## src/rtl/mem_rw_pkg.sv

```systemverilog
// +------------------------------------------------------------------------+
// | mem_rw_pkg : shared widths, response tuple and sizing helper for mem_rw |
// | Revision   : 1.0                                                        |
// +------------------------------------------------------------------------+
`default_nettype none

package mem_rw_pkg;

  localparam int c_ADDR_W = 4;
  localparam int c_DATA_W = 32;

  typedef struct packed {
    logic [c_DATA_W-1:0] data;
    logic [c_ADDR_W-1:0] addr;
    logic                err;
  } rsp_t;

  // Width of a counter that must reach depth itself (not depth-1).
  function automatic int cnt_width(input int depth);
    return $clog2(depth + 1);
  endfunction

endpackage

`default_nettype wire

```

## src/rtl/mem_rw_ctrl_if.sv

```systemverilog
// +------------------------------------------------------------------------+
// | mem_rw_ctrl_if : request/response bus of mem_rw_ctrl                    |
// | Revision       : 1.0                                                    |
// +------------------------------------------------------------------------+
`default_nettype none

interface mem_rw_ctrl_if
  import mem_rw_pkg::*;
#(
  parameter int ADDR_W    = c_ADDR_W,
  parameter int DATA_W    = c_DATA_W,
  parameter int RSP_DEPTH = 4
);

  localparam int c_CNT_W = cnt_width(RSP_DEPTH);

  logic              req_valid;
  logic              req_ready;
  logic              req_write;
  logic [ADDR_W-1:0] req_addr;
  logic [DATA_W-1:0] req_wdata;
  logic              rsp_valid;
  logic              rsp_ready;
  logic [DATA_W-1:0] rsp_rdata;
  logic [ADDR_W-1:0] rsp_addr;
  logic              rsp_err;
  logic [c_CNT_W-1:0] rd_outstanding;

  modport master (
    output req_valid, req_write, req_addr, req_wdata, rsp_ready,
    input  req_ready, rsp_valid, rsp_rdata, rsp_addr, rsp_err, rd_outstanding
  );

  modport slave (
    input  req_valid, req_write, req_addr, req_wdata, rsp_ready,
    output req_ready, rsp_valid, rsp_rdata, rsp_addr, rsp_err, rd_outstanding
  );

endinterface

`default_nettype wire

```

## src/rtl/mem_rsp_fifo.sv

```systemverilog
// +------------------------------------------------------------------------+
// | mem_rsp_fifo : synchronous FIFO of read-response tuples                 |
// | Revision     : 1.0                                                      |
// +------------------------------------------------------------------------+
`default_nettype none

module mem_rsp_fifo
  import mem_rw_pkg::*;
#(
  parameter int  DEPTH   = 4,
  parameter type T_ENTRY = rsp_t,
  parameter int  CNT_W   = cnt_width(DEPTH)
) (
  input  wire logic       clk,
  input  wire logic       rst,
  input  wire logic       i_push,
  input  wire T_ENTRY     i_data,
  input  wire logic       i_pop,
  output T_ENTRY          o_data,
  output logic            o_full,
  output logic            o_empty,
  output logic [CNT_W-1:0] o_count
);

  localparam int                 c_PTR_W = (DEPTH > 1) ? $clog2(DEPTH) : 1;
  localparam logic [c_PTR_W-1:0] c_LAST  = c_PTR_W'(DEPTH - 1);

  T_ENTRY             r_mem [DEPTH];
  logic [c_PTR_W-1:0] r_wr_ptr;
  logic [c_PTR_W-1:0] r_rd_ptr;
  logic [CNT_W-1:0]   r_count;
  logic               w_do_pop;
  logic               w_do_push;

  assign o_full    = (r_count == CNT_W'(DEPTH));
  assign o_empty   = (r_count == '0);
  assign o_count   = r_count;
  assign o_data    = r_mem[r_rd_ptr];
  assign w_do_pop  = i_pop && !o_empty;
  assign w_do_push = i_push && (!o_full || w_do_pop);

  // Explicit wrap compare keeps non-power-of-two depths correct.
  always_ff @(posedge clk) begin
    if (rst) begin
      r_wr_ptr <= '0;
      r_rd_ptr <= '0;
      r_count  <= '0;
    end else begin
      if (w_do_push) begin
        r_wr_ptr <= (r_wr_ptr == c_LAST) ? '0 : r_wr_ptr + c_PTR_W'(1);
      end
      if (w_do_pop) begin
        r_rd_ptr <= (r_rd_ptr == c_LAST) ? '0 : r_rd_ptr + c_PTR_W'(1);
      end
      case ({w_do_push, w_do_pop})
        2'b10:   r_count <= r_count + CNT_W'(1);
        2'b01:   r_count <= r_count - CNT_W'(1);
        default: r_count <= r_count;
      endcase
    end
  end

  always_ff @(posedge clk) begin
    if (w_do_push) begin
      r_mem[r_wr_ptr] <= i_data;
    end
  end

endmodule

`default_nettype wire

```

## src/rtl/mem_rw_ctrl.sv

```systemverilog
// +------------------------------------------------------------------------+
// | mem_rw_ctrl : memory array, fixed read latency, credit-limited reads;   |
// |               MEM_RW_CTRL_UNINIT_CHK_EN adds unwritten-read flagging    |
// | Revision    : 1.0                                                       |
// +------------------------------------------------------------------------+
`default_nettype none

module mem_rw_ctrl
  import mem_rw_pkg::*;
#(
  parameter int ADDR_W    = c_ADDR_W,
  parameter int DATA_W    = c_DATA_W,
  parameter int READ_LAT  = 2,
  parameter int RSP_DEPTH = 4
) (
  input wire logic     clk,
  input wire logic     reset,
  mem_rw_ctrl_if.slave bus
);

  localparam int                 c_WORDS   = 2 ** ADDR_W;
  localparam int                 c_CNT_W   = cnt_width(RSP_DEPTH);
  localparam logic [c_CNT_W-1:0] c_CREDITS = c_CNT_W'(RSP_DEPTH);

  // Same layout as rsp_t, but sized by this instance's parameters.
  typedef struct packed {
    logic [DATA_W-1:0] data;
    logic [ADDR_W-1:0] addr;
    logic              err;
  } entry_t;

  logic [DATA_W-1:0]  r_mem [c_WORDS];
  logic [c_CNT_W-1:0] r_outstanding;

  logic               w_req_ready;
  logic               w_wr_acc;
  logic               w_rd_acc;
  logic               w_rd_err;
  logic               w_push;
  logic               w_pop;
  logic               w_fifo_full;
  logic               w_fifo_empty;
  logic [c_CNT_W-1:0] w_fifo_count;
  entry_t             w_rd_entry;
  entry_t             w_push_entry;
  entry_t             w_head;

  // Writes share the credit gate so req_ready never depends on the request type.
  assign w_req_ready = !reset && (r_outstanding < c_CREDITS);
  assign w_wr_acc    = bus.req_valid && w_req_ready && bus.req_write;
  assign w_rd_acc    = bus.req_valid && w_req_ready && !bus.req_write;

  assign w_rd_entry.data = r_mem[bus.req_addr];
  assign w_rd_entry.addr = bus.req_addr;
  assign w_rd_entry.err  = w_rd_err;

  always_ff @(posedge clk) begin
    if (w_wr_acc) begin
      r_mem[bus.req_addr] <= bus.req_wdata;
    end
  end

`ifdef MEM_RW_CTRL_UNINIT_CHK_EN
  logic [c_WORDS-1:0] r_written;

  always_ff @(posedge clk) begin
    if (reset) begin
      r_written <= '0;
    end else if (w_wr_acc) begin
      r_written[bus.req_addr] <= 1'b1;
    end
  end

  assign w_rd_err = !r_written[bus.req_addr];
`else
  assign w_rd_err = 1'b0;
`endif

  generate
    if (READ_LAT > 1) begin : g_pipe
      localparam int c_STAGES = READ_LAT - 1;

      logic [c_STAGES-1:0] r_stg_vld;
      entry_t              r_stg [c_STAGES];

      always_ff @(posedge clk) begin
        if (reset) begin
          r_stg_vld <= '0;
        end else begin
          r_stg_vld[0] <= w_rd_acc;
          for (int i = 1; i < c_STAGES; i++) begin
            r_stg_vld[i] <= r_stg_vld[i-1];
          end
        end
      end

      always_ff @(posedge clk) begin
        r_stg[0] <= w_rd_entry;
        for (int i = 1; i < c_STAGES; i++) begin
          r_stg[i] <= r_stg[i-1];
        end
      end

      assign w_push       = r_stg_vld[c_STAGES-1];
      assign w_push_entry = r_stg[c_STAGES-1];
    end else begin : g_direct
      assign w_push       = w_rd_acc;
      assign w_push_entry = w_rd_entry;
    end
  endgenerate

  mem_rsp_fifo #(
    .DEPTH   (RSP_DEPTH),
    .T_ENTRY (entry_t),
    .CNT_W   (c_CNT_W)
  ) u_rsp_fifo (
    .clk     (clk),
    .rst     (reset),
    .i_push  (w_push),
    .i_data  (w_push_entry),
    .i_pop   (w_pop),
    .o_data  (w_head),
    .o_full  (w_fifo_full),
    .o_empty (w_fifo_empty),
    .o_count (w_fifo_count)
  );

  assign w_pop = !w_fifo_empty && bus.rsp_ready;

  always_ff @(posedge clk) begin
    if (reset) begin
      r_outstanding <= '0;
    end else if (w_rd_acc && !w_pop) begin
      r_outstanding <= r_outstanding + c_CNT_W'(1);
    end else if (!w_rd_acc && w_pop) begin
      r_outstanding <= r_outstanding - c_CNT_W'(1);
    end
  end

  // Response outputs read as zero whenever nothing is being presented.
  assign bus.req_ready      = w_req_ready;
  assign bus.rsp_valid      = !w_fifo_empty;
  assign bus.rsp_rdata      = w_fifo_empty ? '0 : w_head.data;
  assign bus.rsp_addr       = w_fifo_empty ? '0 : w_head.addr;
  assign bus.rsp_err        = w_fifo_empty ? 1'b0 : w_head.err;
  assign bus.rd_outstanding = r_outstanding;

  a_no_overflow : assert property (@(posedge clk) disable iff (reset)
    !(w_push && w_fifo_full && !w_pop));

  a_fifo_bound : assert property (@(posedge clk) disable iff (reset)
    w_fifo_count <= r_outstanding);

endmodule

`default_nettype wire

```

## src/flat_wrapper.sv

```systemverilog
// flat-port wrapper written by rule: the top's interface ports become plain ports
module mem_rw_ctrl_flat import mem_rw_pkg::*;
#(
  parameter int ADDR_W    = c_ADDR_W,
  parameter int DATA_W    = c_DATA_W,
  parameter int READ_LAT  = 2,
  parameter int RSP_DEPTH = 4
)
  (clk, reset, bus_req_valid, bus_req_write, bus_req_addr, bus_req_wdata, bus_rsp_ready, bus_req_ready, bus_rsp_valid, bus_rsp_rdata, bus_rsp_addr, bus_rsp_err, bus_rd_outstanding);
  mem_rw_ctrl_if #(.ADDR_W(ADDR_W), .DATA_W(DATA_W), .RSP_DEPTH(RSP_DEPTH)) bus_i ();
  input wire logic clk;
  input wire logic reset;
  input wire logic [$bits(bus_i.req_valid)-1:0] bus_req_valid;
  input wire logic [$bits(bus_i.req_write)-1:0] bus_req_write;
  input wire logic [$bits(bus_i.req_addr)-1:0] bus_req_addr;
  input wire logic [$bits(bus_i.req_wdata)-1:0] bus_req_wdata;
  input wire logic [$bits(bus_i.rsp_ready)-1:0] bus_rsp_ready;
  output wire logic [$bits(bus_i.req_ready)-1:0] bus_req_ready;
  output wire logic [$bits(bus_i.rsp_valid)-1:0] bus_rsp_valid;
  output wire logic [$bits(bus_i.rsp_rdata)-1:0] bus_rsp_rdata;
  output wire logic [$bits(bus_i.rsp_addr)-1:0] bus_rsp_addr;
  output wire logic [$bits(bus_i.rsp_err)-1:0] bus_rsp_err;
  output wire logic [$bits(bus_i.rd_outstanding)-1:0] bus_rd_outstanding;
  assign bus_i.req_valid = bus_req_valid;
  assign bus_i.req_write = bus_req_write;
  assign bus_i.req_addr = bus_req_addr;
  assign bus_i.req_wdata = bus_req_wdata;
  assign bus_i.rsp_ready = bus_rsp_ready;
  assign bus_req_ready = bus_i.req_ready;
  assign bus_rsp_valid = bus_i.rsp_valid;
  assign bus_rsp_rdata = bus_i.rsp_rdata;
  assign bus_rsp_addr = bus_i.rsp_addr;
  assign bus_rsp_err = bus_i.rsp_err;
  assign bus_rd_outstanding = bus_i.rd_outstanding;
  mem_rw_ctrl #(.ADDR_W(ADDR_W), .DATA_W(DATA_W), .READ_LAT(READ_LAT), .RSP_DEPTH(RSP_DEPTH)) u_core (.clk(clk), .reset(reset), .bus(bus_i));
endmodule
```

## config.mk

```make
export PLATFORM = asap7
export DESIGN_NAME = mem_rw_ctrl_flat
export DESIGN_NICKNAME = d
export VERILOG_FILES = /design/src/rtl/mem_rw_pkg.sv /design/src/rtl/mem_rw_ctrl_if.sv /design/src/rtl/mem_rsp_fifo.sv /design/src/rtl/mem_rw_ctrl.sv /design/src/flat_wrapper.sv
export SDC_FILE = /design/constraint.sdc
export NUM_CORES = 1
export LEC_CHECK = 0
export BUFFER_PORTS_ARGS = -buffer_cell BUFx4_ASAP7_75t_R
export CAP_MARGIN = 10
export CORE_ASPECT_RATIO = 1.25
export CORE_MARGIN = 1.2
export CORE_UTILIZATION = 57
export CORNER = BC
export DETAILED_ROUTE_END_ITERATION = 10
export MAX_ROUTING_LAYER = M5
export PLACE_DENSITY = 0.79
export SYNTH_ARGS = -nofsm -noshare
export SYNTH_HDL_FRONTEND = slang
export SYNTH_HIERARCHICAL = 1
export SYNTH_MINIMUM_KEEP_SIZE = 0
export SYNTH_SLANG_ARGS = --single-unit
export TNS_END_PERCENT = 20
```

## constraint.sdc

```tcl
# times in ps, capacitances in fF
create_clock -name clk -period 245 [get_ports clk]
set_input_delay 0 -clock clk [delete_from_list [all_inputs] [get_ports clk]]
set_output_delay 0 -clock clk [all_outputs]
set_load 1 [all_outputs]
```

==> results of run 1 <==
[metrics by stage]
step,setup slack [ps],hold WS [ps],instances
floorplan,5.97,-9.20,3740
global placement,16.5,19.8,3904
detailed placement,16.2,19.7,3904
CTS,-11.0,0.501,4166
global route,-16.2,1.53,4169
finish,-8.50,3.79,4169
[layout make-up]
| class | instances | area, um2 | share of cell area (%) |
|---|---|---|---|
| tie | 4 | 0.175 | 0.0347 |
| sequential | 709 | 207 | 41.0 |
| clock buffer | 55 | 13.3 | 2.63 |
| inverter | 429 | 19.0 | 3.76 |
| tap | 296 | 8.63 | 1.71 |
| clock inverter | 9 | 1.24 | 0.246 |
| multi-input combinational | 2265 | 217 | 43.1 |
| timing repair buffer | 402 | 37.7 | 7.49 |
[routing by layer]
layer  vias to the layer above  share of wire, %  GRT usage [%]  wire length (um)
M1                       12600                 -              -                 -
M2                       17100                37           26.4              3500
M3                        1668                52           25.6              4970
M4                         138               9.0           1.32               860
M5                           0               1.9           1.56               179
M6                           0                 0              -                 0
M7                           -                 0              -                 0
[power by group through the flow]
| stage | clock network (W) | logic [W] | registers [W] |
|---|---|---|---|
| 3_5_place_dp | 0 | 0.00235 | 0.00644 |
| 4_1_cts | 0.00306 | 0.00246 | 0.00630 |
| 6_report | 0.00306 | 0.00248 | 0.00630 |
| 5_1_grt | 0.00318 | 0.00260 | 0.00634 |
| 3_3_place_gp | 0 | 0.00232 | 0.00644 |
| 2_1_floorplan | 0 | 0.00216 | 0.00639 |
[registers in the layout (all words and copies together) (netlist names), named ones only]
| name | count |
|---|---|
| u_core/bus.rd_outstanding | 3 |
| u_core/g_pipe.r_stg | 36 |
| u_core/g_pipe.r_stg_vld | 1 |
| u_core/r_mem | 512 |
| u_core/u_rsp_fifo/o_count | 3 |
| u_core/u_rsp_fifo/r_mem | 148 |
| u_core/u_rsp_fifo/r_rd_ptr | 2 |
| u_core/u_rsp_fifo/r_wr_ptr | 2 |
[path summary, 6_finish.rpt]
check | cells after the start | start | to | slack (ps)
max | 7 | register | bus_rsp_rdata[10] | -9
min | 5 | bus_req_wdata[1] | u_core/r_mem[15][1] | 4
max reg2reg | 9 | u_core/u_rsp_fifo/o_count[1] | u_core/u_rsp_fifo/r_mem[3][13] | 5
min reg2reg | 2 | u_core/r_mem[8][4] | u_core/r_mem[8][4] | 45
[what timing repair did]
action,4_1_cts,5_1_grt
setup buffers,3,0
endpoints found under the setup margin,37,37
pin swaps,2,15
gates cloned,7,2
gates resized for setup,40,25
hold buffers,188,1
hold endpoints to repair,544,2
[cell usage in the layout, fill, tap and decap left out, drive strengths merged]
master   count
DFFHQN     709
AO21       541
BUF        457
INV        437
NOR2       427
NAND2      424
OA211      296
OA21       199
OR3         77
OR4         74
AND2        54
AND3        45
AOI21       42
AND4        42
OA33        32
TIELO        4
XNOR2        3
OAI21        3
OR2          2
AND5         2
CKINVDC      1
FA           1
XOR2         1
[worst max-delay path: cells and delay by family, from the launching register on]
kind                   cells  cell delay (ps)
DFF                        1               55
buffers and inverters      3               49
and+or+nand+nor            2               22
AOI/OAI and AO/OA          2               43
==> run summary, run 1 <==
For the largest buffer count on any clock path, the log shows 3. After detailed routing, the average wire length per cell comes to 2.28 um. Cells with a size suffix above 1 make up 29.6% of the layout. CTS built an H-tree with a depth of 2. The largest individual stage delay along the critical path comes from the cell DFFHQNx3. The final reports fail on setup timing.

The max-slew violation count was 0. The total overflow left after global routing is 0. In this run the worst path has a maximum fanout of 6. The die covers 974 um2. After synthesis the cells add up to 473 um2. Entering global routing, the biggest net connects 76 pins.

The final setup slack of the worst path was -8.50 ps; the largest voltage drop on the vdd net was 8800 uV. Combinational share of power: 20.9%. For this run, the post-layout net count is 3,888. The analysis attributes to cell leakage a power of 324 nW. The fraction of the cycle the final worst path needs is 103%, and the power share of the sequential group is 53.2%.

The worst path in the final design needs a cycle of 254 ps, including I/O delays and setup. The logs give 118 for the number of rows in the core area and 0.631 for the routability congestion estimate. Library cell appearing most often on the critical path: BUFx6f.

The worst setup path is launched from a register. During synthesis, Yosys emitted a total of 34 warnings. Setup repair after global routing could not meet its margin everywhere. The initial utilization of the core area, before any placement, comes to 57.7%. In this run the power density over the cells is 23,500 mW/mm2. The signed area change from the synthesized netlist to the final layout is 6.58%, and the worst slew margin relative to its limit is 46.2%. The via count came out at 31.5k.

Once detail routing completed, the nets flagged for antenna violations numbered 0. The tree is rooted in a BUFx8. The instance area at placement was 472 um2; the final wirelength was 9520 um. Critical path capture point type: an output port. At the later pin of the worst-skew pair, clock insertion delay measures 76 ps. The CTS buffer count was 35.

The number of antenna diodes in the final layout is 0. After clock tree synthesis, the clock-pin slew on the worst setup and hold paths is 18 ps. Timing would allow up to 3940 MHz.

For the final routed database, the setup TNS stands at -193 ps. The quantity of I/O buffers inserted on ports is 82, and the maximum clock skew at final layout is 8.78 ps. The run gives 28.5k as the via count of the first global-routing pass. The run gives 3,737 as the count of mapped cells out of synthesis. The critical path goes through BUFx6f > BUFx12f > NAND2x2 > OA211x2 > AO21x1 > AND2x2 > BUFx6f.

Setup violations remaining at the end of the flow were counted as 37. At the worst endpoint, the required time is 245 ps. The run gives 5800 um as the post-detailed-placement half-perimeter wirelength. Across every metal layer, demand over resource in global routing totals 14.9%. TritonCTS built the clock tree. The tightest min-delay check is of the input pin to register type. The number of ports placed on the die boundary was 83; the die outline height was 34.6 um.

The remaining routing DRC violations was 0. After routing the design area is 504 um2. The critical path data arrival time is 254 ps. In this run the standard cell core region covers 819 um2. The floorplan die width is 28.2 um, and the synthesized area per cell is 0.127 um2.

For this run, the slowest stage of the critical path takes 55 ps. Net switching is 26.4% of the power. The internal portion of the total power is 0.00872 W.

The first global-routing pass estimated 14,700 um of wire. The critical path is of the register to output port type. The number of violations reported at the end of detailed-routing iteration 0 was 784; the share of the core filled with cells was 61.5%. The number of optimization iterations in the first detailed-route pass is 4. In this run, the clock network consumes 25.8% of the power.

For the final hold violation count, the log shows 0. The flow ran to the end, but the final reports show violations. Dividing the detail-routed via count by the number of cells gives 7.55. The run gives 4,032 as the number of fill cells in the layout.

The measured slew at the worst slew-check pin was 172 ps. The logs give 709 for the total number of clock tree sinks and 0.0118 W for the power consumption. In this run the power spent charging and discharging nets is 0.00312 W. Max-cap violations in this run came to 0.
(Power assumes the default switching activity.)
==> run 2: changes to the inputs <==
- SETUP_SLACK_MARGIN: unset -> 5.0
==> run 2 against run 1 <==
Against the previous run: via count down 0.48%; die area unchanged; largest cell class unchanged; count of clock-buffer cells in the layout unchanged; critical path type unchanged; wire length about the same; clock skew down 0.12 ps; non-clock buffer count unchanged; the flow still finishes with violations (setup timing).
==> run summary, run 2 (synthesis gave the netlist of run 1 again) <==
The post-detailed-placement half-perimeter wirelength came out at 5800 um (unchanged). Power consumption: 0.0118 W (about the same). Buffer type at the clock tree root: BUFx8.

Via count: 31.3k (-0.48%). Die outline height: 34.6 um (unchanged). The worst setup path is of the register to output port kind. For the total inserted antenna cells, the log shows 0 (unchanged). The fraction of the cycle the final worst path needs was 104% (+0.26 points); the number of ports placed on the die boundary was 83 (unchanged). The final wirelength came out at 9510 um (about the same). The via count of the first global-routing pass is 28.5k (unchanged). The peak fanout along the critical path came out at 6 (unchanged).

The run gives 3,888 (unchanged) as the post-layout net count. The run finished, with violations left. The core box area was 819 um2 (unchanged). The number of flip-flops under the largest register name was 512 (unchanged); the number of H-tree levels was 2 (unchanged).

The tools report the maximum clock skew at final layout as 8.66 ps (-0.122 ps). The quantity of I/O buffers inserted on ports was 82 (unchanged); the maximum frequency from static timing analysis was 3930 MHz (-0.25%). The measured slew at the worst slew-check pin was 165 ps (-6.90 ps). The top cell types in the final layout, fill and taps aside, are DFFHQNx1 (707), AO21x1 (484), NOR2x1 (427).

The most frequent standard cell in the layout excluding fill and tap cells is DFFHQNx1. The largest voltage drop on the vdd net is 8840 uV (+0.40%). The fraction of final layout cells sized beyond drive strength 1 was 29.6% (unchanged); the final hold violation count was 0 (unchanged).

Setup repair after global routing could not meet its margin everywhere. The number of vias per cell after detailed routing is 7.51 (-0.48%). The launch point of the worst hold path is bus_req_wdata[1]. The logs give 3520 um (+0.31%) for the length of routed wiring on M2 and 245 ps (about the same) for the data required time at the worst endpoint. The areal power density over the cells is 23,500 mW/mm2 (about the same), and the share of the core filled with cells is 61.5% (unchanged).

For the routability congestion estimate, the log shows 0.631 (unchanged). Pin count of the biggest net entering global routing: 76 (unchanged). The worst slew margin relative to its limit came out at 48.3% (+2.2 points). The final setup slack of the worst path was -9.15 ps (-0.644 ps); the total overflow reported by the global router was 0 (unchanged). The logs give 118 (unchanged) for the number of rows in the core area and 324 nW (unchanged) for the total leakage power. TritonCTS built the clock tree. In the final layout, the registers with the most flip-flops are u_core/r_mem x512, u_core/u_rsp_fifo/r_mem x148, u_core/g_pipe.r_stg x36. The number of violations reported at the end of detailed-routing iteration 0 came out at 795 (+1.4%).

The tools report the element type at the critical path start as a register. The tools report the largest buffer count on any clock path as 3 (unchanged). The CTS buffer count is 35 (unchanged), and the all-layer global routing usage is 14.9% (unchanged).

The starting density of the core is 57.7% (unchanged), and the routed length on M4 is 857 um (-0.35%). The clock latency on the worst-skew pair is 76 ps (about the same). The floorplan die width came out at 28.2 um (unchanged). The signed area change from the synthesized netlist to the final layout came out at 6.58% (unchanged). The max-slew violation count was 0 (unchanged).

The final reports fail on setup timing. The amount of wire on M3 after detailed routing came out at 4960 um (-0.16%). The wire length of the first global-routing pass is 14,700 um (unchanged), and the clock period minus final worst setup slack is 254 ps (+0.644 ps). The number of fill cells in the layout is 4,032 (unchanged), and the critical path data arrival time is 254 ps (about the same).

For the number of optimization iterations in the first detailed-route pass, the log shows 6 (+2). Path type of the worst min-delay path: input pin to register. For the total die area, the log shows 974 um2 (unchanged). The worst setup path is captured at an output port. The number of maximum-capacitance constraint violations is 0 (unchanged), and the total number of clock tree sinks is 709 (unchanged). The startpoint identified for the worst register-to-register timing path is u_core/u_rsp_fifo/o_count[0]. The setup-violating endpoint count in the final report is 37 (unchanged), and the final routed wire length divided by cell count is 2.28 um (about the same). The clock-pin slew reported for the worst setup and hold paths after clock tree synthesis works out to 18 ps (about the same). The register with the most flip-flops is u_core/r_mem.

The logs give 0 (unchanged) for the remaining routing DRC violations and 0 (unchanged) for the remaining number of nets flagged by the antenna check after routing.
run 2: layout make-up:
cell class	count	area (um2)	share of cell area, %
Multi-Input combinational cell	2265	217	43.1
Sequential cell	709	207	41.0
Timing Repair Buffer	402	37.7	7.49
Inverter	429	19.0	3.76
Clock buffer	55	13.3	2.63
Tap cell	296	8.63	1.71
Clock inverter	9	1.24	0.246
Tie cell	4	0.175	0.0347
run 2: worst max-delay path, stage by stage (launching register included):
cell      delay [ps]
DFFHQNx3          55
BUFx6f            21
BUFx12f           16
NAND2x2            7
OA211x2           27
AO21x1            17
AND2x2            15
BUFx6f            12
run 2: path summary, 6_finish.rpt:
check,endpoint,slack [ps],cells past startpoint
worst max-delay path,bus_rsp_rdata[10],-9,7
worst max register to register,u_core/u_rsp_fifo/r_mem[3][13],6,9
worst min register to register,u_core/r_mem[8][4],45,2
worst min-delay path,u_core/r_mem[15][1],4,5
run 2: per-layer routing:
layer | share of wire, % | global-route usage [%]
M2 | 37 | 26.4
M3 | 52 | 25.6
M4 | 9.0 | 1.32
M5 | 1.9 | 1.56
M6 | 0 | -
M7 | 0 | -
run 2: through the flow:
step                      setup WS [ps]  setup TNS (ps)  instance area, um2  std cells  hold WS (ps)
after floorplan                    5.97               0                 473       3740         -9.20
after global placement             16.5               0                 472       3904          19.8
after detailed placement           16.2               0                 472       3904          19.7
after CTS                         -11.0            -329                 503       4166         0.501
after global routing              -16.2            -486                 504       4169          1.53
final                             -9.15            -198                 504       4169          3.68
run 2: power by group:
part | switching, W | internal, W
Clock | 0.00154 | 0.00152
Sequential | 0.000604 | 0.00570
Combinational | 0.000980 | 0.00150
run 2: repair_timing:
action,in CTS,in global routing
hold endpoints to repair,544,2
pin swaps,2,15
setup buffers,3,0
setup endpoints to repair,37,58
cloned,7,2
hold buffers,188,1
gates resized for setup,40,25
==> run 3: changes to the inputs <==
- HOLD_SLACK_MARGIN: unset -> 8.0
- TNS_END_PERCENT: 20 -> 5
==> run 3 against run 2 <==
Against the previous run: the flow still finishes with violations (setup timing); first-iteration DRC count rose by 2.3%; combinational power hardly changed; clock power barely moved; sequential power about the same; sequential share of layout area is 0.12 points lower; count of clock-buffer cells in the layout did not move; global-route usage barely moved; hold slack better by 8.0 ps; sequential cell count unchanged; power hardly changed; critical path depth did not move; largest cell class unchanged; largest power group unchanged.
==> run summary, run 3 (synthesis gave the netlist of run 1 again) <==
The areal power density over the cells came out at 23,400 mW/mm2 (-0.27%). Largest voltage drop on the vdd net: 8820 uV (-0.23%). The clock period minus final worst setup slack is 255 ps (+0.353 ps), and the number of H-tree levels is 2 (unchanged). For the amount of wire on M3 after detailed routing, the log shows 4970 um (+0.14%).

Setup repair after global routing could not meet its margin everywhere. The peak fanout along the critical path was 6 (unchanged); the number of vias per cell after detailed routing was 7.51 (about the same). The signal on the critical path passes through BUFx6f > BUFx12f > NAND2x2 > OA211x2 > AO21x1 > AND2x2 > BUFx6f. The starting density of the core came out at 57.7% (unchanged). The logs give 908 um (+6.0%) for the routed length on M4 and 118 (unchanged) for the number of rows in the core area. The worst setup path is captured at an output port. The post-detailed-placement half-perimeter wirelength is 5800 um (unchanged), and the number of maximum-capacitance constraint violations is 0 (unchanged). Maximum single-stage delay on the critical path: 56 ps (about the same). The path class of the tightest hold or removal check is input pin to register. For the wire length of the first global-routing pass, the log shows 14,800 um (+0.37%). The buffer and inverter count on the worst path came out at 3 (unchanged). The logs give 0.0119 W (about the same) for the power consumption and 0 (unchanged) for the final hold violation count.

For the length of routed wiring on M2, the log shows 3450 um (-1.9%). The quantity of I/O buffers inserted on ports is 82 (unchanged), and the routability congestion estimate is 0.631 (unchanged). The tools report the final setup slack of the worst path as -9.50 ps (-0.353 ps).

The measured slew at the worst slew-check pin is 161 ps (-4.48 ps). The logs give 9520 um (+0.12%) for the final wirelength and 4 (-2) for the number of optimization iterations in the first detailed-route pass. The maximum clock skew at final layout was 8.38 ps (-0.276 ps). The checks that failed: setup timing. Leaving out fill and tap cells, the most frequent cells in the layout are DFFHQNx1 (707), AO21x1 (484), NOR2x1 (427). The total number of clock tree sinks was 709 (unchanged). The CTS buffer count was 35 (unchanged). The largest buffer count on any clock path is 3 (unchanged).

The flow ran to the end, but the final reports show violations. The fraction of final layout cells sized beyond drive strength 1 was 29.9% (+0.36 points); the number of flip-flops under the largest register name was 512 (unchanged). The setup-violating endpoint count in the final report is 37 (unchanged).

The cell depth of the worst setup path works out to 7 (unchanged). The worst hold path begins at bus_req_wdata[20]. TritonCTS built the clock tree.

The run gives 0 (unchanged) as the total overflow reported by the global router. In this run the critical register-to-register path is launched from u_core/u_rsp_fifo/o_count[1]. The remaining number of nets flagged by the antenna check after routing came out at 0 (unchanged). The worst hold path stage count was 6 (+1).

The run gives 14.9% (+0.048 points) as the all-layer global routing usage. The largest registers in the layout are u_core/r_mem x512, u_core/u_rsp_fifo/r_mem x148, u_core/g_pipe.r_stg x36. The final routed wire length divided by cell count was 2.27 um (-0.43%); the pin count of the biggest net entering global routing was 76 (unchanged). The tools report the maximum frequency from static timing analysis as 3930 MHz (-0.14%).

The tools report the remaining routing DRC violations as 0 (unchanged). The tools report the element type at the critical path start as a register. The die outline height was 34.6 um (unchanged); the post-layout net count was 3,911 (+0.59%). Buffer type at the clock tree root: BUFx8. The clock latency on the worst-skew pair was 75 ps (about the same); the total leakage power was 325 nW (+0.24%). Total inserted antenna cells: 0 (unchanged). The most frequent standard cell in the layout excluding fill and tap cells was DFFHQNx1. The number of violations reported at the end of detailed-routing iteration 0 was 813 (+2.3%); the number of placed instances, taps included was 3,904 (unchanged).

The clock-pin slew reported for the worst setup and hold paths after clock tree synthesis was 17 ps (about the same). The category of the critical setup timing path was register to output port. The tools report the core box area as 819 um2 (unchanged). The post-layout instance count excluding filler cells is 4,192 (+0.55%). The depth of the worst register-to-register path came out at 9 (unchanged). The max-slew violation count was 0 (unchanged); the number of ports placed on the die boundary was 83 (unchanged).

By instance count, the cell type seen most on the critical path is BUFx6f. The fraction of the cycle the final worst path needs works out to 104% (+0.14 points). Among all stages on the critical path, the largest delay is contributed by DFFHQNx3. For the register-to-register path setup slack, the log shows 6 ps (about the same). Relative to the synthesized area, the layout overhead comes to 6.90%. The endpoint identified for the worst register-to-register timing path is u_core/u_rsp_fifo/r_mem[3][13]. Data required time at the worst endpoint: 245 ps (about the same). The tools report the worst hold slack after final layout as 11.7 ps (+8.03 ps). Sink of the worst hold path: u_core/r_mem[4][20].

The tools report the total die area as 974 um2 (unchanged). The via count of the first global-routing pass is 28.7k (+0.63%). The tools report the worst slew margin relative to its limit as 49.7% (+1.4 points). u_core/r_mem holds more flip-flops than any other register. The accumulated negative setup slack came out at -210 ps (-11.8 ps). Critical path's top delay family: flip-flops. For the critical path data arrival time, the log shows 255 ps (about the same). The floorplan die width was 28.2 um (unchanged). The run gives 31.5k (+0.54%) as the via count.
[run 3: changes by cell type in the layout (fill, tap and decap cells not counted), sizes merged]
cell  change
BUF      +23
[run 3: report_power, final]
| part | internal, W | switching, W | leakage, nW |
|---|---|---|---|
| registers | 0.00570 | 0.000602 | 101 |
| clock network | 0.00152 | 0.00154 | 13.8 |
| logic | 0.00150 | 0.000982 | 210 |
| total | 0.00873 | 0.00312 | 325 |
[run 3: tightest hold or removal path, delay by kind of cell]
kind            cells  cell delay (ps)
compound gates      1               21
buf+inv             5               78
[run 3: layer usage]
| metal | GRT usage (%) | vias up | part of all wire, % |
|---|---|---|---|
| M7 | - | - | 0 |
| M2 | 26.3 | 17100 | 36 |
| M5 | 1.70 | 0 | 2.1 |
| M4 | 1.45 | 146 | 9.5 |
| M1 | - | 12600 | - |
| M6 | - | 0 | 0 |
| M3 | 25.7 | 1675 | 52 |
[run 3: cell type report]
type	count	area (um2)
clock buffers	55	13.3
clock inverters	9	1.24
fillers	4014	313
inverters	429	19.0
multi-input cells	2265	217
flip-flops and latches	709	207
well taps	296	8.63
tie cells	4	0.175
repair buffers	425	39.4
[run 3: worst max-delay path by stage]
stage / slack [ps] / endpoint / from
after floorplan: 6 / u_core/u_rsp_fifo/r_mem[3][0] / u_core/u_rsp_fifo/o_count[2]
after global routing: -16 / bus_rsp_rdata[18] / register
after CTS: -11 / bus_rsp_rdata[27] / register
final: -10 / bus_rsp_rdata[5] / register
after detailed placement: 16 / u_core/r_mem[4][6] / bus_req_addr[1]
after global placement: 17 / u_core/r_mem[4][10] / bus_req_addr[1]
[run 3: metrics by stage]
stage	setup slack, ps	utilization, %	instance area, um2
2_1_floorplan	5.97	-	473
3_3_place_gp	16.5	57.7	472
4_1_cts	-11.0	61.6	505
3_5_place_dp	16.2	57.7	472
5_1_grt	-16.2	61.7	505
6_report	-9.50	61.7	505
[run 3: repair_timing]
item | CTS | global route
pin swaps | 2 | 16
setup endpoints to repair | 37 | 59
hold buffers | 212 | 0
resized for setup | 40 | 21
endpoints found under the hold margin | 546 | 0
gates cloned | 7 | 2
setup buffers | 3 | 0
